`src/rtl/fetch_unit.sv`:
```
// rtl/fetch_unit.sv - instruction fetch stage: PC, imem request, IF/ID register, HLT handling
module fetch_unit (
  input  logic        clk,
  input  logic        rst,
  input  logic        pc_stall,
  input  logic        if_de_stall,
  input  logic        branch_taken,
  input  logic [15:0] branch_target,
  output logic        imem_req,
  output logic [15:0] imem_addr,
  input  logic [15:0] imem_rdata,
  input  logic        imem_valid,
  output logic [15:0] ifid_insn,
  output logic [15:0] ifid_pc_plus2,
  output logic        ifid_valid,
  output logic        halted
);

  typedef enum logic {
    FETCH = 1'b0,
    HALT  = 1'b1
  } state_e;

  localparam logic [3:0]  OP_HLT   = 4'b1111;
  localparam logic [15:0] PC_EVEN  = 16'hFFFE;
  localparam logic [15:0] NOP_WORD = 16'h0000;

  state_e      state_q;
  logic [15:0] pc_q;
  logic [15:0] ifid_insn_q;
  logic [15:0] ifid_pc_plus2_q;
  logic        ifid_valid_q;
  logic        halted_q;

  // PC+2 wraps naturally in 16 bits; the PC is always even so the sum stays even.
  logic [15:0] pc_plus2_d;
  logic        is_hlt_d;

  // Next sequential PC and HLT opcode decode of the returned word.
  always_comb begin
    pc_plus2_d = pc_q + 16'd2;
    is_hlt_d   = (imem_rdata[15:12] == OP_HLT);
  end

  // Fetch FSM and IF/ID register; conditions are checked in strict priority order.
  always_ff @(posedge clk) begin
    if (rst) begin
      state_q         <= FETCH;
      pc_q            <= 16'h0000;
      ifid_insn_q     <= NOP_WORD;
      ifid_pc_plus2_q <= 16'h0000;
      ifid_valid_q    <= 1'b0;
      halted_q        <= 1'b0;
    end else if (branch_taken) begin
      // A redirect wins over stalls and over any wrong-path word (including HLT).
      state_q      <= FETCH;
      pc_q         <= branch_target & PC_EVEN;
      ifid_insn_q  <= NOP_WORD;
      ifid_valid_q <= 1'b0;
      halted_q     <= 1'b0;
    end else if (pc_stall) begin
      // Hold everything; a word returned now is dropped and fetched again later.
      state_q         <= state_q;
      pc_q            <= pc_q;
      ifid_insn_q     <= ifid_insn_q;
      ifid_pc_plus2_q <= ifid_pc_plus2_q;
      ifid_valid_q    <= ifid_valid_q;
      halted_q        <= halted_q;
    end else if (if_de_stall) begin
      // Inject a bubble into decode while the PC waits.
      ifid_insn_q  <= NOP_WORD;
      ifid_valid_q <= 1'b0;
    end else begin
      unique case (state_q)
        FETCH: begin
          if (!imem_valid) begin
            // Miss: keep requesting the same address, feed a bubble meanwhile.
            ifid_insn_q  <= NOP_WORD;
            ifid_valid_q <= 1'b0;
          end else begin
            ifid_insn_q     <= imem_rdata;
            ifid_valid_q    <= 1'b1;
            ifid_pc_plus2_q <= pc_plus2_d;
            pc_q            <= pc_plus2_d;
            if (is_hlt_d) begin
              state_q  <= HALT;
              halted_q <= 1'b1;
            end
          end
        end
        HALT: begin
          // Parked: only a branch or reset gets us out.
          ifid_insn_q  <= NOP_WORD;
          ifid_valid_q <= 1'b0;
        end
        default: begin
          state_q <= FETCH;
        end
      endcase
    end
  end

  // Memory request is live only while fetching and out of reset.
  always_comb begin
    imem_req  = (state_q == FETCH) && !rst;
    imem_addr = pc_q;
  end

  assign ifid_insn     = ifid_insn_q;
  assign ifid_pc_plus2 = ifid_pc_plus2_q;
  assign ifid_valid    = ifid_valid_q;
  assign halted        = halted_q;

endmodule

```
`config.mk`:
```
export PLATFORM = ihp-sg13g2
export DESIGN_NAME = fetch_unit
export DESIGN_NICKNAME = d
export VERILOG_FILES = /design/src/rtl/fetch_unit.sv
export SDC_FILE = /design/constraint.sdc
export NUM_CORES = 1
export LEC_CHECK = 0
export BUFFER_PORTS_ARGS = -buffer_cell sg13g2_buf_2
export CORE_MARGIN = 25
export CORE_UTILIZATION = 35
export DETAILED_ROUTE_END_ITERATION = 7
export GPL_TIMING_DRIVEN = 1
export PLACE_DENSITY = 0.56
export SYNTH_ARGS = -nofsm -noshare
export SYNTH_HDL_FRONTEND = slang
export SYNTH_SLANG_ARGS = --single-unit
export TNS_END_PERCENT = 10
```
`constraint.sdc`:
```
create_clock -name clk -period 1 [get_ports clk]
set_input_delay 0.15 -clock clk [delete_from_list [all_inputs] [get_ports clk]]
set_output_delay 0.15 -clock clk [all_outputs]
set_load 0.05 [all_outputs]
```
==> results of run 1 <==
power groups by stage:
| stage | Combinational, mW | Sequential (mW) | Clock [mW] |
|---|---|---|---|
| floorplan | 0.189 | 2.92 | 0 |
| global placement | 0.515 | 2.80 | 0 |
| detailed placement | 0.521 | 2.80 | 0 |
| CTS | 0.526 | 2.76 | 0.870 |
| global route | 0.595 | 2.76 | 0.944 |
| finish | 0.544 | 2.76 | 0.821 |
worst max-delay path, cell delays in order, from the launching register on:
cell and delay (ns):
dfrbpq_2 0.21, nand3_1 0.15, buf_4 0.15, nor3_1 0.13, a21oi_1 0.10, nor4_1 0.14
cell families after synthesis:
group	count (synthesis)	share of synthesized area, %
AND/OR/NAND/NOR	125	24.55
AO/OA/AOI/OAI	62	12.69
flip-flops	49	50.91
buffers and inverters	32	5.618
XOR/XNOR	18	5.541
other	2	0.3079
multiplexers	1	0.3848
area by class of cell:
type,instances,area [um2],area share (%)
clock buffers,9,130.6,1.934
multi-input cells,206,2183,32.32
tie cells,51,370.1,5.481
inverters,7,38.10,0.5642
clock inverters,7,38.10,0.5642
repair buffers,159,1569,23.24
flip-flops and latches,49,2424,35.89
repair_timing:
action	in CTS	in global routing
pin swaps	4	16
hold buffers	0	0
resized for setup	5	25
setup buffers	2	4
endpoints found under the setup margin	11	42
layer usage:
metal	wire length, um	track usage (%)	up-vias
Metal3	5314	9.276	32
Metal1	-	-	1403
Metal2	6445	14.23	1042
Metal5	0	0	-
Metal4	149	0.09585	0
worst paths after layout:
check              startpoint       endpoint  cells past startpoint
max              imem_addr[6]  imem_addr[10]                      5
min reg2reg            halted         halted                      2
max reg2reg      imem_addr[6]  imem_addr[10]                      5
min          branch_target[1]   imem_addr[1]                      3
flip-flops by register name, indices dropped and copies added, names as in the netlist:
name           flops
imem_addr         15
ifid_valid         1
state_q            1
halted             1
ifid_pc_plus2     15
ifid_insn         16
per-stage QoR:
step	utilization (%)	power, mW
after floorplan	-	3.113
after global placement	48.26	3.317
after detailed placement	48.26	3.325
after CTS	50.10	4.158
after global routing	51.69	4.303
final	51.69	4.128
placed cells by master, fill, tap and decap left out:
cell type   n
dfrbpq_2   13
nor2_2      1
xnor2_1    15
or2_1       7
and2_1      5
nor2_1     37
mux2_1      1
nor4_1      7
or2_2       1
buf_2      94
nand2_1    10
buf_16      1
nor3_2      4
buf_1      48
a21oi_1    22
o21ai_1    19
buf_8      10
a221oi_1    1
nor4_2     11
nand4_1     7
nand3_1    14
a21oi_2     3
a22oi_1    17
dfrbpq_1   36
nand3b_1    2
and3_1      2
nor2b_1     1
buf_4      15
and4_1      4
tielo       2
inv_1      14
nor3_1     10
tiehi      49
nand2b_1    1
nand2b_2    1
xor2_1      3
==> impl_results.html, run 1 <==
<table>
<tr><th>Metric</th><th>Value</th></tr>
<tr><th colspan="2">Drt</th></tr>
<tr><td>Mean number of vias per cell</td><td>between 5 and 6</td></tr>
<tr><td>DRC violation total after the first TritonRoute iteration</td><td>approximately 140</td></tr>
<tr><td>Sum of routed wire length over all layers</td><td>between 10 and 15 mm</td></tr>
<tr><td>Number of remaining DRC errors</td><td>0</td></tr>
<tr><td>Total via count after detailed routing</td><td>2477</td></tr>
<tr><td>Antenna violation net count after detailed routing</td><td>0</td></tr>
<tr><td>Detailed-router iteration count before antenna repair</td><td>4</td></tr>
<tr><td>Routed WL per cell</td><td>between 20 and 25 um</td></tr>
<tr><th colspan="2">Setup path</th></tr>
<tr><td>Category of the worst setup path launch point</td><td>flip-flop</td></tr>
<tr><td>Crit path required time</td><td>about 1.1 ns</td></tr>
<tr><td>Reg-to-reg setup timing slack</td><td>-0.03 ns</td></tr>
<tr><td>Highest net fanout along the worst path</td><td>8</td></tr>
<tr><td>Kind of end point of the critical path</td><td>flip-flop</td></tr>
<tr><td>Arr. time, crit path</td><td>around 1.1 ns</td></tr>
<tr><td>Setup Crit Path Kind</td><td>reg2reg</td></tr>
<tr><th colspan="2">Power</th></tr>
<tr><td>Power density relative to cell area</td><td>611.3 nW/um2</td></tr>
<tr><td>Combinational Power Share</td><td>around an eighth</td></tr>
<tr><td>Seq pwr share</td><td>around two thirds</td></tr>
<tr><td>Max VDD drop</td><td>between 0.007 and 0.008 V</td></tr>
<tr><td>Leak Pwr</td><td>between 400 and 500 nW</td></tr>
<tr><td>Fraction of power consumed by the clock network</td><td>19.9%</td></tr>
<tr><td>Net load switching power</td><td>842.1 uW</td></tr>
<tr><td>Internal power of the cells</td><td>3.286 mW</td></tr>
<tr><td>Switching Fraction</td><td>20.40%</td></tr>
<tr><th colspan="2">Logic synthesis</th></tr>
<tr><td>Mean area per synthesized cell</td><td>roughly 16 um2</td></tr>
<tr><td>Count of unique library cells instantiated by Yosys</td><td>33</td></tr>
<tr><td>Synth top area share</td><td>slightly above 50%</td></tr>
<tr><td>Biggest area contributors in the synthesized netlist</td><td>dfrbpq_1, nor2_1, a21oi_1</td></tr>
<tr><td>Cell area after synthesis</td><td>4716 um2</td></tr>
<tr><td>Number of storage elements in the synthesis netlist</td><td>49</td></tr>
<tr><td>Sequential-to-total area share from yosys stat</td><td>around half</td></tr>
<tr><td>Yosys warning count</td><td>1</td></tr>
<tr><td>Mapped Cells</td><td>between 200 and 300</td></tr>
<tr><td>Post-synthesis cell type with the largest combined area</td><td>dfrbpq_1</td></tr>
<tr><td>Most common cell in the netlist</td><td>dfrbpq_1</td></tr>
<tr><td>Commonest register cell after synthesis</td><td>dfrbpq_1</td></tr>
<tr><td>Top post-synthesis cells by count</td><td>dfrbpq_1, nor2_1, a21oi_1</td></tr>
<tr><th colspan="2">Place</th></tr>
<tr><td>Placer Congestion</td><td>0.5252</td></tr>
<tr><td>Post-place setup slack</td><td>-0.03846 ns</td></tr>
<tr><td>Post-detail-place hpwl</td><td>between 9 and 10 mm</td></tr>
<tr><td>Placement-stage cell area</td><td>around 6300 um2</td></tr>
<tr><td>PortBufs</td><td>between 80 and 90</td></tr>
<tr><td>Cells after DPL</td><td>between 400 and 500</td></tr>
<tr><th colspan="2">Clock tree</th></tr>
<tr><td>Maximum buffer depth of the clock tree</td><td>2</td></tr>
<tr><td>Clock-pin slew reported for the worst setup and hold paths after clock tree synthesis</td><td>about 0.050 ns</td></tr>
<tr><td>Max H-tree Level</td><td>3</td></tr>
<tr><td>TritonCTS clock tree</td><td>built</td></tr>
<tr><td>Number of clock sinks seen by CTS</td><td>between 40 and 50</td></tr>
<tr><td>Clock latency on the worst-skew pair</td><td>0.24 ns</td></tr>
<tr><td>Number of buffers created by CTS</td><td>9</td></tr>
<tr><td>Buffer type at the clock tree root</td><td>buf_4</td></tr>
<tr><th colspan="2">Timing</th></tr>
<tr><td>Final period demand of the worst path</td><td>between 1 and 1.5 ns</td></tr>
<tr><td>Post-route worst hold slack</td><td>0.09141 ns</td></tr>
<tr><td>Tightest Pin Transition</td><td>0.2303 ns</td></tr>
<tr><td>Final Hold Fails</td><td>0</td></tr>
<tr><td>Post-route clock period utilization</td><td>102.8%</td></tr>
<tr><td>Final worst setup slack</td><td>-0.02763 ns</td></tr>
<tr><td>Number of pins exceeding their max-slew limit in the final report</td><td>0</td></tr>
<tr><td>Final-layout setup total negative slack</td><td>-0.03745 ns</td></tr>
<tr><td>Unrepaired setup endpoints after global routing</td><td>true</td></tr>
<tr><td>Timing-limited maximum frequency</td><td>around 970 MHz</td></tr>
<tr><td>Number of setup violations in the final report</td><td>5</td></tr>
<tr><td>Max-fanout violation count</td><td>0</td></tr>
<tr><td>Post-Route Skew</td><td>around 0.0044 ns</td></tr>
<tr><td>Worst relative slew slack</td><td>90.81%</td></tr>
<tr><th colspan="2">Run status</th></tr>
<tr><td>Result of the run</td><td>finished, violations left</td></tr>
<tr><td>Failing checks</td><td>setup timing</td></tr>
<tr><th colspan="2">Final layout</th></tr>
<tr><td>Post-Layout Inst Area</td><td>between 6000 and 7000 um2</td></tr>
<tr><td>Layout cell share with drive strength beyond 1</td><td>between 30% and 40%</td></tr>
<tr><td>Final non-filler cell total</td><td>about 500</td></tr>
<tr><td>Nets</td><td>~520</td></tr>
<tr><td>Layout-stage area growth over the synthesis result</td><td>43.21%</td></tr>
<tr><td>Ant diodes</td><td>0</td></tr>
<tr><td>Fill cell count</td><td>approximately 810</td></tr>
<tr><th colspan="2">Floorplanning</th></tr>
<tr><td>Die height</td><td>approximately 170 um</td></tr>
<tr><td>Initial Utilization</td><td>between 30% and 40%</td></tr>
<tr><td>Die area</td><td>27580 um2</td></tr>
<tr><td>Floorplan core area</td><td>between 10000 and 15000 um2</td></tr>
<tr><td>Die W</td><td>about 170 um</td></tr>
<tr><td>Row Count</td><td>30</td></tr>
<tr><td>Tap cell count</td><td>0</td></tr>
<tr><td>Number of ports placed on the die boundary</td><td>between 80 and 90</td></tr>
<tr><th colspan="2">Worst hold path</th></tr>
<tr><td>Type of the worst min-delay path</td><td>in2reg</td></tr>
<tr><th colspan="2">Global routing</th></tr>
<tr><td>Total global routing track utilization</td><td>approximately 5.8%</td></tr>
<tr><td>Via count of the first global-routing pass</td><td>around 2.7k</td></tr>
<tr><td>Wire length of the first global-routing pass</td><td>about 18 mm</td></tr>
<tr><td>Initial antenna violation count</td><td>0</td></tr>
<tr><td>Total grt overflow</td><td>0</td></tr>
<tr><td>Largest net degree at the start of global routing</td><td>9</td></tr>
<tr><th colspan="2">Run</th></tr>
<tr><td>Max capacitance violation total</td><td>0</td></tr>
</table>
No activity file was read; power rests on OpenSTA's default activity.
==> run 2, diff against run 1 <==
--- a/config.mk
+++ b/config.mk
@@ -5,12 +5,13 @@
 export SDC_FILE = /design/constraint.sdc
 export NUM_CORES = 1
 export LEC_CHECK = 0
+export ABC_AREA = 1
 export BUFFER_PORTS_ARGS = -buffer_cell sg13g2_buf_2
 export CORE_MARGIN = 25
-export CORE_UTILIZATION = 35
+export CORE_UTILIZATION = 45
 export DETAILED_ROUTE_END_ITERATION = 7
 export GPL_TIMING_DRIVEN = 1
-export PLACE_DENSITY = 0.56
+export PLACE_DENSITY = 0.73
 export SYNTH_ARGS = -nofsm -noshare
 export SYNTH_HDL_FRONTEND = slang
 export SYNTH_SLANG_ARGS = --single-unit
==> impl_results.html, run 2 <==
<table>
<tr><th>Metric</th><th>Value</th></tr>
<tr><th colspan="2">Setup path</th></tr>
<tr><td>Kind of end point of the critical path</td><td>flip-flop</td></tr>
<tr><td>Crit path required time</td><td>~1.1 ns</td></tr>
<tr><td>Top Family by Delay on Critical Path</td><td>simple AND/OR/NAND/NOR gates</td></tr>
<tr><td>Setup Crit Path Kind</td><td>reg2reg</td></tr>
<tr><td>Crit path depth</td><td>10</td></tr>
<tr><td>Reg-to-reg setup timing slack</td><td>-0.29 ns</td></tr>
<tr><td>Slowest stage cell, crit path</td><td>dfrbpq_2</td></tr>
<tr><td>Highest net fanout along the worst path</td><td>3</td></tr>
<tr><td>Delay of the slowest cell on the worst path</td><td>approximately 0.20 ns</td></tr>
<tr><td>Number of cell instances on the worst register-to-register path</td><td>10</td></tr>
<tr><td>Buffer and inverter count on the worst path</td><td>0</td></tr>
<tr><td>Category of the worst setup path launch point</td><td>flip-flop</td></tr>
<tr><td>Worst path cell trace</td><td>nand2_2 -&gt; nor3_2 -&gt; nand4_1 -&gt; nor3_2 -&gt; nand3_1 -&gt; nor3_2 -&gt; nand2_2 -&gt; nand2_2 -&gt; nand3_1 -&gt; a21oi_1</td></tr>
<tr><td>Arr. time, crit path</td><td>about 1.4 ns</td></tr>
<tr><th colspan="2">Floorplanning</th></tr>
<tr><td>Tap cell count</td><td>0</td></tr>
<tr><td>Die W</td><td>around 140 um</td></tr>
<tr><td>Floorplan core area</td><td>between 8000 and 9000 um2</td></tr>
<tr><td>Die height</td><td>roughly 140 um</td></tr>
<tr><td>Number of ports placed on the die boundary</td><td>a little under 90</td></tr>
<tr><td>Die area</td><td>approximately 21000 um2</td></tr>
<tr><td>Initial Utilization</td><td>between 40% and 50%</td></tr>
<tr><td>Row Count</td><td>24</td></tr>
<tr><th colspan="2">Final layout</th></tr>
<tr><td>Number of flip-flops under the largest register name</td><td>16</td></tr>
<tr><td>Post-Layout Inst Area</td><td>between 5000 and 6000 um2</td></tr>
<tr><td>Nets</td><td>453</td></tr>
<tr><td>Most common library cell in the layout ignoring fill and taps</td><td>buf_2</td></tr>
<tr><td>Top library cells by usage in the layout, fill and taps aside</td><td>buf_2, tiehi, dfrbpq_1, buf_1, a21oi_1</td></tr>
<tr><td>Layout cell share with drive strength beyond 1</td><td>29.05%</td></tr>
<tr><td>Layout-stage area growth over the synthesis result</td><td>41.37%</td></tr>
<tr><td>Utilization after layout</td><td>about 67%</td></tr>
<tr><td>Ant diodes</td><td>0</td></tr>
<tr><th colspan="2">Drt</th></tr>
<tr><td>Total via count after detailed routing</td><td>approximately 2.1k</td></tr>
<tr><td>Mean number of vias per cell</td><td>roughly 4.9</td></tr>
<tr><td>Routed WL per cell</td><td>23.34 um</td></tr>
<tr><td>Number of remaining DRC errors</td><td>0</td></tr>
<tr><td>Antenna violation net count after detailed routing</td><td>0</td></tr>
<tr><td>Detailed-router iteration count before antenna repair</td><td>4</td></tr>
<tr><td>Sum of routed wire length over all layers</td><td>9.804 mm</td></tr>
<tr><td>DRC violation total after the first TritonRoute iteration</td><td>98</td></tr>
<tr><th colspan="2">Timing</th></tr>
<tr><td>Final-layout setup total negative slack</td><td>-2.964 ns</td></tr>
<tr><td>Post-route clock period utilization</td><td>129.0%</td></tr>
<tr><td>Final Hold Fails</td><td>0</td></tr>
<tr><td>Final worst setup slack</td><td>-0.2896 ns</td></tr>
<tr><td>Tightest Pin Transition</td><td>between 0.15 and 0.2 ns</td></tr>
<tr><td>Number of setup violations in the final report</td><td>14</td></tr>
<tr><td>Max-fanout violation count</td><td>0</td></tr>
<tr><td>Unrepaired setup endpoints after global routing</td><td>true</td></tr>
<tr><td>Worst relative slew slack</td><td>92.51%</td></tr>
<tr><td>Timing-limited maximum frequency</td><td>just under 800 MHz</td></tr>
<tr><td>Post-Route Skew</td><td>approximately 0.0022 ns</td></tr>
<tr><td>Final period demand of the worst path</td><td>between 1 and 1.5 ns</td></tr>
<tr><td>Number of pins exceeding their max-slew limit in the final report</td><td>0</td></tr>
<tr><th colspan="2">Clock tree</th></tr>
<tr><td>Number of clock sinks seen by CTS</td><td>between 40 and 50</td></tr>
<tr><td># hold bufs at CTS</td><td>0</td></tr>
<tr><td>Buffer type at the clock tree root</td><td>buf_4</td></tr>
<tr><td>Number of buffers created by CTS</td><td>9</td></tr>
<tr><td>Maximum buffer depth of the clock tree</td><td>2</td></tr>
<tr><td>Max H-tree Level</td><td>3</td></tr>
<tr><td>Clock-pin slew reported for the worst setup and hold paths after clock tree synthesis</td><td>roughly 0.05 ns</td></tr>
<tr><td>Clock latency on the worst-skew pair</td><td>between 0.2 and 0.25 ns</td></tr>
<tr><td>TritonCTS clock tree</td><td>built</td></tr>
<tr><th colspan="2">Run status</th></tr>
<tr><td>Result of the run</td><td>finished, violations left</td></tr>
<tr><td>Failing checks</td><td>setup timing</td></tr>
<tr><th colspan="2">Power</th></tr>
<tr><td>Power density relative to cell area</td><td>just under 700 nW/um2</td></tr>
<tr><td>Max VDD drop</td><td>between 0.009 and 0.01 V</td></tr>
<tr><td>Total chip power</td><td>approximately 3.9 mW</td></tr>
<tr><td>Leak Pwr</td><td>205.6 nW</td></tr>
<tr><th colspan="2">Logic synthesis</th></tr>
<tr><td>Top post-synthesis cells by count</td><td>dfrbpq_1, a21oi_1, a22oi_1</td></tr>
<tr><td>Biggest area contributors in the synthesized netlist</td><td>dfrbpq_1, a21oi_1, a22oi_1</td></tr>
<tr><td>Number of storage elements in the synthesis netlist</td><td>slightly below 50</td></tr>
<tr><td>Mapped Cells</td><td>233</td></tr>
<tr><td>Commonest register cell after synthesis</td><td>dfrbpq_1</td></tr>
<tr><td>Yosys warning count</td><td>1</td></tr>
<tr><td>Mean area per synthesized cell</td><td>approximately 17 um2</td></tr>
<tr><td>Post-synthesis cell type with the largest combined area</td><td>dfrbpq_1</td></tr>
<tr><td>Sequential-to-total area share from yosys stat</td><td>roughly three fifths</td></tr>
<tr><td>Cell area after synthesis</td><td>3995 um2</td></tr>
<tr><td>Most common cell in the netlist</td><td>dfrbpq_1</td></tr>
<tr><td>Count of unique library cells instantiated by Yosys</td><td>20</td></tr>
<tr><td>Synth top area share</td><td>between 60% and 70%</td></tr>
<tr><th colspan="2">Global routing</th></tr>
<tr><td>Largest net degree at the start of global routing</td><td>9</td></tr>
<tr><td>Total grt overflow</td><td>0</td></tr>
<tr><td>Initial antenna violation count</td><td>0</td></tr>
<tr><td>Total global routing track utilization</td><td>around 6.5%</td></tr>
<tr><td>Via count of the first global-routing pass</td><td>between 2k and 2.5k</td></tr>
<tr><td>Wire length of the first global-routing pass</td><td>15.30 mm</td></tr>
<tr><th colspan="2">Worst hold path</th></tr>
<tr><td>Type of the worst min-delay path</td><td>in2reg</td></tr>
<tr><td>Number of cells on the worst hold path</td><td>2</td></tr>
<tr><th colspan="2">Place</th></tr>
<tr><td>Post-detail-place hpwl</td><td>8.270 mm</td></tr>
<tr><td>Placement-stage cell area</td><td>5441 um2</td></tr>
<tr><td>Placer Congestion</td><td>0.5321</td></tr>
<tr><td>PortBufs</td><td>85</td></tr>
<tr><th colspan="2">Run</th></tr>
<tr><td>Max capacitance violation total</td><td>0</td></tr>
</table>
run 2: final timing paths:
check / startpoint / end
worst max-delay path: imem_addr[2] / imem_addr[15]
worst min-delay path: rst / imem_addr[15]
worst max register to register: imem_addr[2] / imem_addr[15]
worst min register to register: ifid_pc_plus2[1] / ifid_pc_plus2[1]
run 2: metrics by stage:
step | worst slack, ns | instances | hold WS, ns
after detailed placement | -0.2835 | 403 | 0.2915
after global placement | -0.2240 | 403 | 0.2858
after floorplan | -0.4830 | 282 | 0.2599
final | -0.2896 | 420 | 0.07321
after global routing | -0.4097 | 420 | 0.04786
after CTS | -0.2994 | 419 | 0.06436
run 2: cells by family (layout without fill, tap and decap cells):
logic type | Yosys count | count (layout) | synth area share [%]
buf+inv | 34 | 172 | 5.769
flops | 49 | 49 | 60.10
other cells | 2 | 51 | 0.3634
simple gates | 79 | 79 | 16.76
compound gates | 69 | 69 | 17.01
run 2: power by group:
part	internal, mW	switching [mW]
sequential	2.70	0.0196
clock	0.353	0.429
combinational	0.129	0.238
run 2: repair_timing:
action | in CTS | in global routing
pin swaps | 0 | 3
setup buffers | 0 | 1
resized for setup | 1 | 7
hold endpoints to repair | 0 | 0
endpoints found under the setup margin | 16 | 40
run 2: per-layer routing:
layer	global-route usage, %	wire [um]	vias to the layer above	part of all wire [%]
Metal4	0	191	0	1.9
Metal3	10.07	4285	31	44
Metal5	0	0	-	0
Metal1	-	-	1160	-
Metal2	16.86	5327	887	54
run 2: cell type report:
class | count | area (um2)
Fill cell | 448 | 2843
Sequential cell | 49 | 2408
Multi-Input combinational cell | 148 | 1361
Timing Repair Buffer | 138 | 1237
Tie cell | 51 | 370.1
Clock buffer | 9 | 130.6
Inverter | 18 | 103.4
Clock inverter | 7 | 38.10
==> run 3, diff against run 2 <==
--- a/config.mk
+++ b/config.mk
@@ -12,6 +12,7 @@
 export DETAILED_ROUTE_END_ITERATION = 7
 export GPL_TIMING_DRIVEN = 1
 export PLACE_DENSITY = 0.73
+export SKIP_CTS_REPAIR_TIMING = 1
 export SYNTH_ARGS = -nofsm -noshare
 export SYNTH_HDL_FRONTEND = slang
 export SYNTH_SLANG_ARGS = --single-unit
==> impl_results.html, run 3 (synthesis results as in run 2) <==
<table>
<tr><th>Metric</th><th>Value</th></tr>
<tr><th colspan="2">Floorplanning</th></tr>
<tr><td>Floorplan core area</td><td>between 8000 and 9000 um2</td></tr>
<tr><td>Row Count</td><td>24</td></tr>
<tr><td>Initial Utilization</td><td>~47%</td></tr>
<tr><td>Die height</td><td>144.2 um</td></tr>
<tr><td>Die W</td><td>~140 um</td></tr>
<tr><td>Number of ports placed on the die boundary</td><td>89</td></tr>
<tr><td>Die area</td><td>20800 um2</td></tr>
<tr><td>Tap cell count</td><td>0</td></tr>
<tr><th colspan="2">Setup path</th></tr>
<tr><td>Setup Crit Path Kind</td><td>reg2reg</td></tr>
<tr><td>Crit path required time</td><td>approximately 1.1 ns</td></tr>
<tr><td>Category of the worst setup path launch point</td><td>flip-flop</td></tr>
<tr><td>Delay of the slowest cell on the worst path</td><td>~0.2 ns</td></tr>
<tr><td>Worst path cell trace</td><td>nand2_2 -&gt; nor3_2 -&gt; nand4_1 -&gt; nor3_2 -&gt; nand3_1 -&gt; nor3_2 -&gt; buf_1 -&gt; nand3_1 -&gt; nand3_1 -&gt; a21oi_1</td></tr>
<tr><td>Slowest stage cell, crit path</td><td>dfrbpq_2</td></tr>
<tr><td>Highest net fanout along the worst path</td><td>3</td></tr>
<tr><td>Kind of end point of the critical path</td><td>flip-flop</td></tr>
<tr><td>Arr. time, crit path</td><td>around 1.4 ns</td></tr>
<tr><th colspan="2">Drt</th></tr>
<tr><td>Metal2 wire length</td><td>~5.4 mm</td></tr>
<tr><td>DRC violation total after the first TritonRoute iteration</td><td>92</td></tr>
<tr><td>Metal4 WL</td><td>84 um</td></tr>
<tr><td>Detailed-router iteration count before antenna repair</td><td>4</td></tr>
<tr><td>Highest routed metal layer</td><td>Metal4</td></tr>
<tr><td>Number of remaining DRC errors</td><td>0</td></tr>
<tr><td>Mean number of vias per cell</td><td>between 4 and 5</td></tr>
<tr><td>Antenna violation net count after detailed routing</td><td>0</td></tr>
<tr><td>Routed WL per cell</td><td>23.33 um</td></tr>
<tr><td>Wire length on Metal3</td><td>4.292 mm</td></tr>
<tr><td>Sum of routed wire length over all layers</td><td>9.821 mm</td></tr>
<tr><td>Total via count after detailed routing</td><td>2083</td></tr>
<tr><th colspan="2">Timing</th></tr>
<tr><td>Unrepaired setup endpoints after global routing</td><td>true</td></tr>
<tr><td>Number of pins exceeding their max-slew limit in the final report</td><td>0</td></tr>
<tr><td>Final-layout setup total negative slack</td><td>-2.969 ns</td></tr>
<tr><td>Post-Route Skew</td><td>0.002180 ns</td></tr>
<tr><td>Post-route worst hold slack</td><td>0.06807 ns</td></tr>
<tr><td>Timing-limited maximum frequency</td><td>between 700 and 800 MHz</td></tr>
<tr><td>Number of setup violations in the final report</td><td>14</td></tr>
<tr><td>Tightest Pin Transition</td><td>about 0.19 ns</td></tr>
<tr><td>Final Hold Fails</td><td>0</td></tr>
<tr><td>Final period demand of the worst path</td><td>1.291 ns</td></tr>
<tr><td>Final worst setup slack</td><td>-0.2915 ns</td></tr>
<tr><td>Max-fanout violation count</td><td>0</td></tr>
<tr><td>Post-route clock period utilization</td><td>129.1%</td></tr>
<tr><td>Worst relative slew slack</td><td>a little over 90%</td></tr>
<tr><th colspan="2">Final layout</th></tr>
<tr><td>Layout-stage area growth over the synthesis result</td><td>41.55%</td></tr>
<tr><td>Nets</td><td>around 450</td></tr>
<tr><td>Most common library cell in the layout ignoring fill and taps</td><td>buf_2</td></tr>
<tr><td>Ant diodes</td><td>0</td></tr>
<tr><td>Top library cells by usage in the layout, fill and taps aside</td><td>buf_2, tiehi, dfrbpq_1, buf_1, a21oi_1</td></tr>
<tr><td>Final non-filler cell total</td><td>around 420</td></tr>
<tr><td>Layout cell share with drive strength beyond 1</td><td>28.98%</td></tr>
<tr><td>Number of flip-flops under the largest register name</td><td>16</td></tr>
<tr><th colspan="2">Clock tree</th></tr>
<tr><td>TritonCTS clock tree</td><td>built</td></tr>
<tr><td>Number of clock sinks seen by CTS</td><td>around 50</td></tr>
<tr><td>Buffer type at the clock tree root</td><td>buf_4</td></tr>
<tr><td>Clock latency on the worst-skew pair</td><td>roughly 0.23 ns</td></tr>
<tr><td>Max H-tree Level</td><td>3</td></tr>
<tr><td>Number of buffers created by CTS</td><td>9</td></tr>
<tr><td>Clock-pin slew reported for the worst setup and hold paths after clock tree synthesis</td><td>around 0.050 ns</td></tr>
<tr><td>Maximum buffer depth of the clock tree</td><td>2</td></tr>
<tr><th colspan="2">Place</th></tr>
<tr><td>PortBufs</td><td>85</td></tr>
<tr><td>Cells after DPL</td><td>403</td></tr>
<tr><td>Placer Congestion</td><td>about 0.53</td></tr>
<tr><td>Post-detail-place hpwl</td><td>8.270 mm</td></tr>
<tr><th colspan="2">Power</th></tr>
<tr><td>Leak Pwr</td><td>just over 200 nW</td></tr>
<tr><td>Total chip power</td><td>around 3.9 mW</td></tr>
<tr><td>Power density relative to cell area</td><td>685.0 nW/um2</td></tr>
<tr><td>Max VDD drop</td><td>approximately 0.0093 V</td></tr>
<tr><th colspan="2">Run status</th></tr>
<tr><td>Failing checks</td><td>setup timing</td></tr>
<tr><td>Result of the run</td><td>finished, violations left</td></tr>
<tr><th colspan="2">Global routing</th></tr>
<tr><td>Total global routing track utilization</td><td>~6.5%</td></tr>
<tr><td>Via count of the first global-routing pass</td><td>between 2k and 2.5k</td></tr>
<tr><td>Initial antenna violation count</td><td>0</td></tr>
<tr><td>Wire length of the first global-routing pass</td><td>about 15 mm</td></tr>
<tr><td>Total grt overflow</td><td>0</td></tr>
<tr><td>Largest net degree at the start of global routing</td><td>9</td></tr>
<tr><th colspan="2">Worst hold path</th></tr>
<tr><td>Type of the worst min-delay path</td><td>in2reg</td></tr>
<tr><th colspan="2">Run</th></tr>
<tr><td>Max capacitance violation total</td><td>0</td></tr>
</table>
[run 3: cell types whose count changed in the layout (fill, tap and decap cells not counted)]
| cell | change |
|---|---|
| buf_1 | +1 |
[run 3: path summary, 6_finish.rpt]
| path | slack, ns | cells after the start | to | startpoint |
|---|---|---|---|---|
| setup reg to reg | -0.29 | 10 | imem_addr[15] | imem_addr[2] |
| setup / recovery | -0.29 | 10 | imem_addr[15] | imem_addr[2] |
| hold / removal | 0.07 | 2 | imem_addr[15] | rst |
| hold reg to reg | 0.30 | 2 | halted | halted |
[run 3: worst max-delay path, delay by kind of cell (launching register included)]
| kind | cells | cell delay [ns] |
|---|---|---|
| buf+inv | 1 | 0.10 |
| flops | 1 | 0.20 |
| simple gates | 8 | 0.81 |
| compound gates | 1 | 0.07 |
[run 3: where the power goes]
part | switching (mW) | internal, mW | total, mW
clock network | 0.435 | 0.353 | 0.788
registers | 0.0196 | 2.70 | 2.72
logic | 0.238 | 0.129 | 0.367
total | 0.692 | 3.18 | 3.87
[run 3: stage by stage]
step	instance area (um2)	worst slack, ns	util [%]
final	5655	-0.2915	66.60
after detailed placement	5441	-0.2835	64.08
after floorplan	4360	-0.4830	-
after CTS	5610	-0.3019	66.07
after global routing	5655	-0.4054	66.60
after global placement	5441	-0.2240	64.08
[run 3: layer usage]
metal | global-route usage (%) | vias to the layer above
Metal5 | 0 | -
Metal4 | 0 | 0
Metal3 | 10.07 | 22
Metal2 | 16.86 | 899
Metal1 | - | 1162
[run 3: final cells by class]
class	instances	area, um2
Fill cell	447	2836
Inverter	18	103.4
Timing Repair Buffer	139	1245
Tie cell	51	370.1
Multi-Input combinational cell	148	1361
Clock buffer	9	130.6
Sequential cell	49	2408
Clock inverter	7	38.10
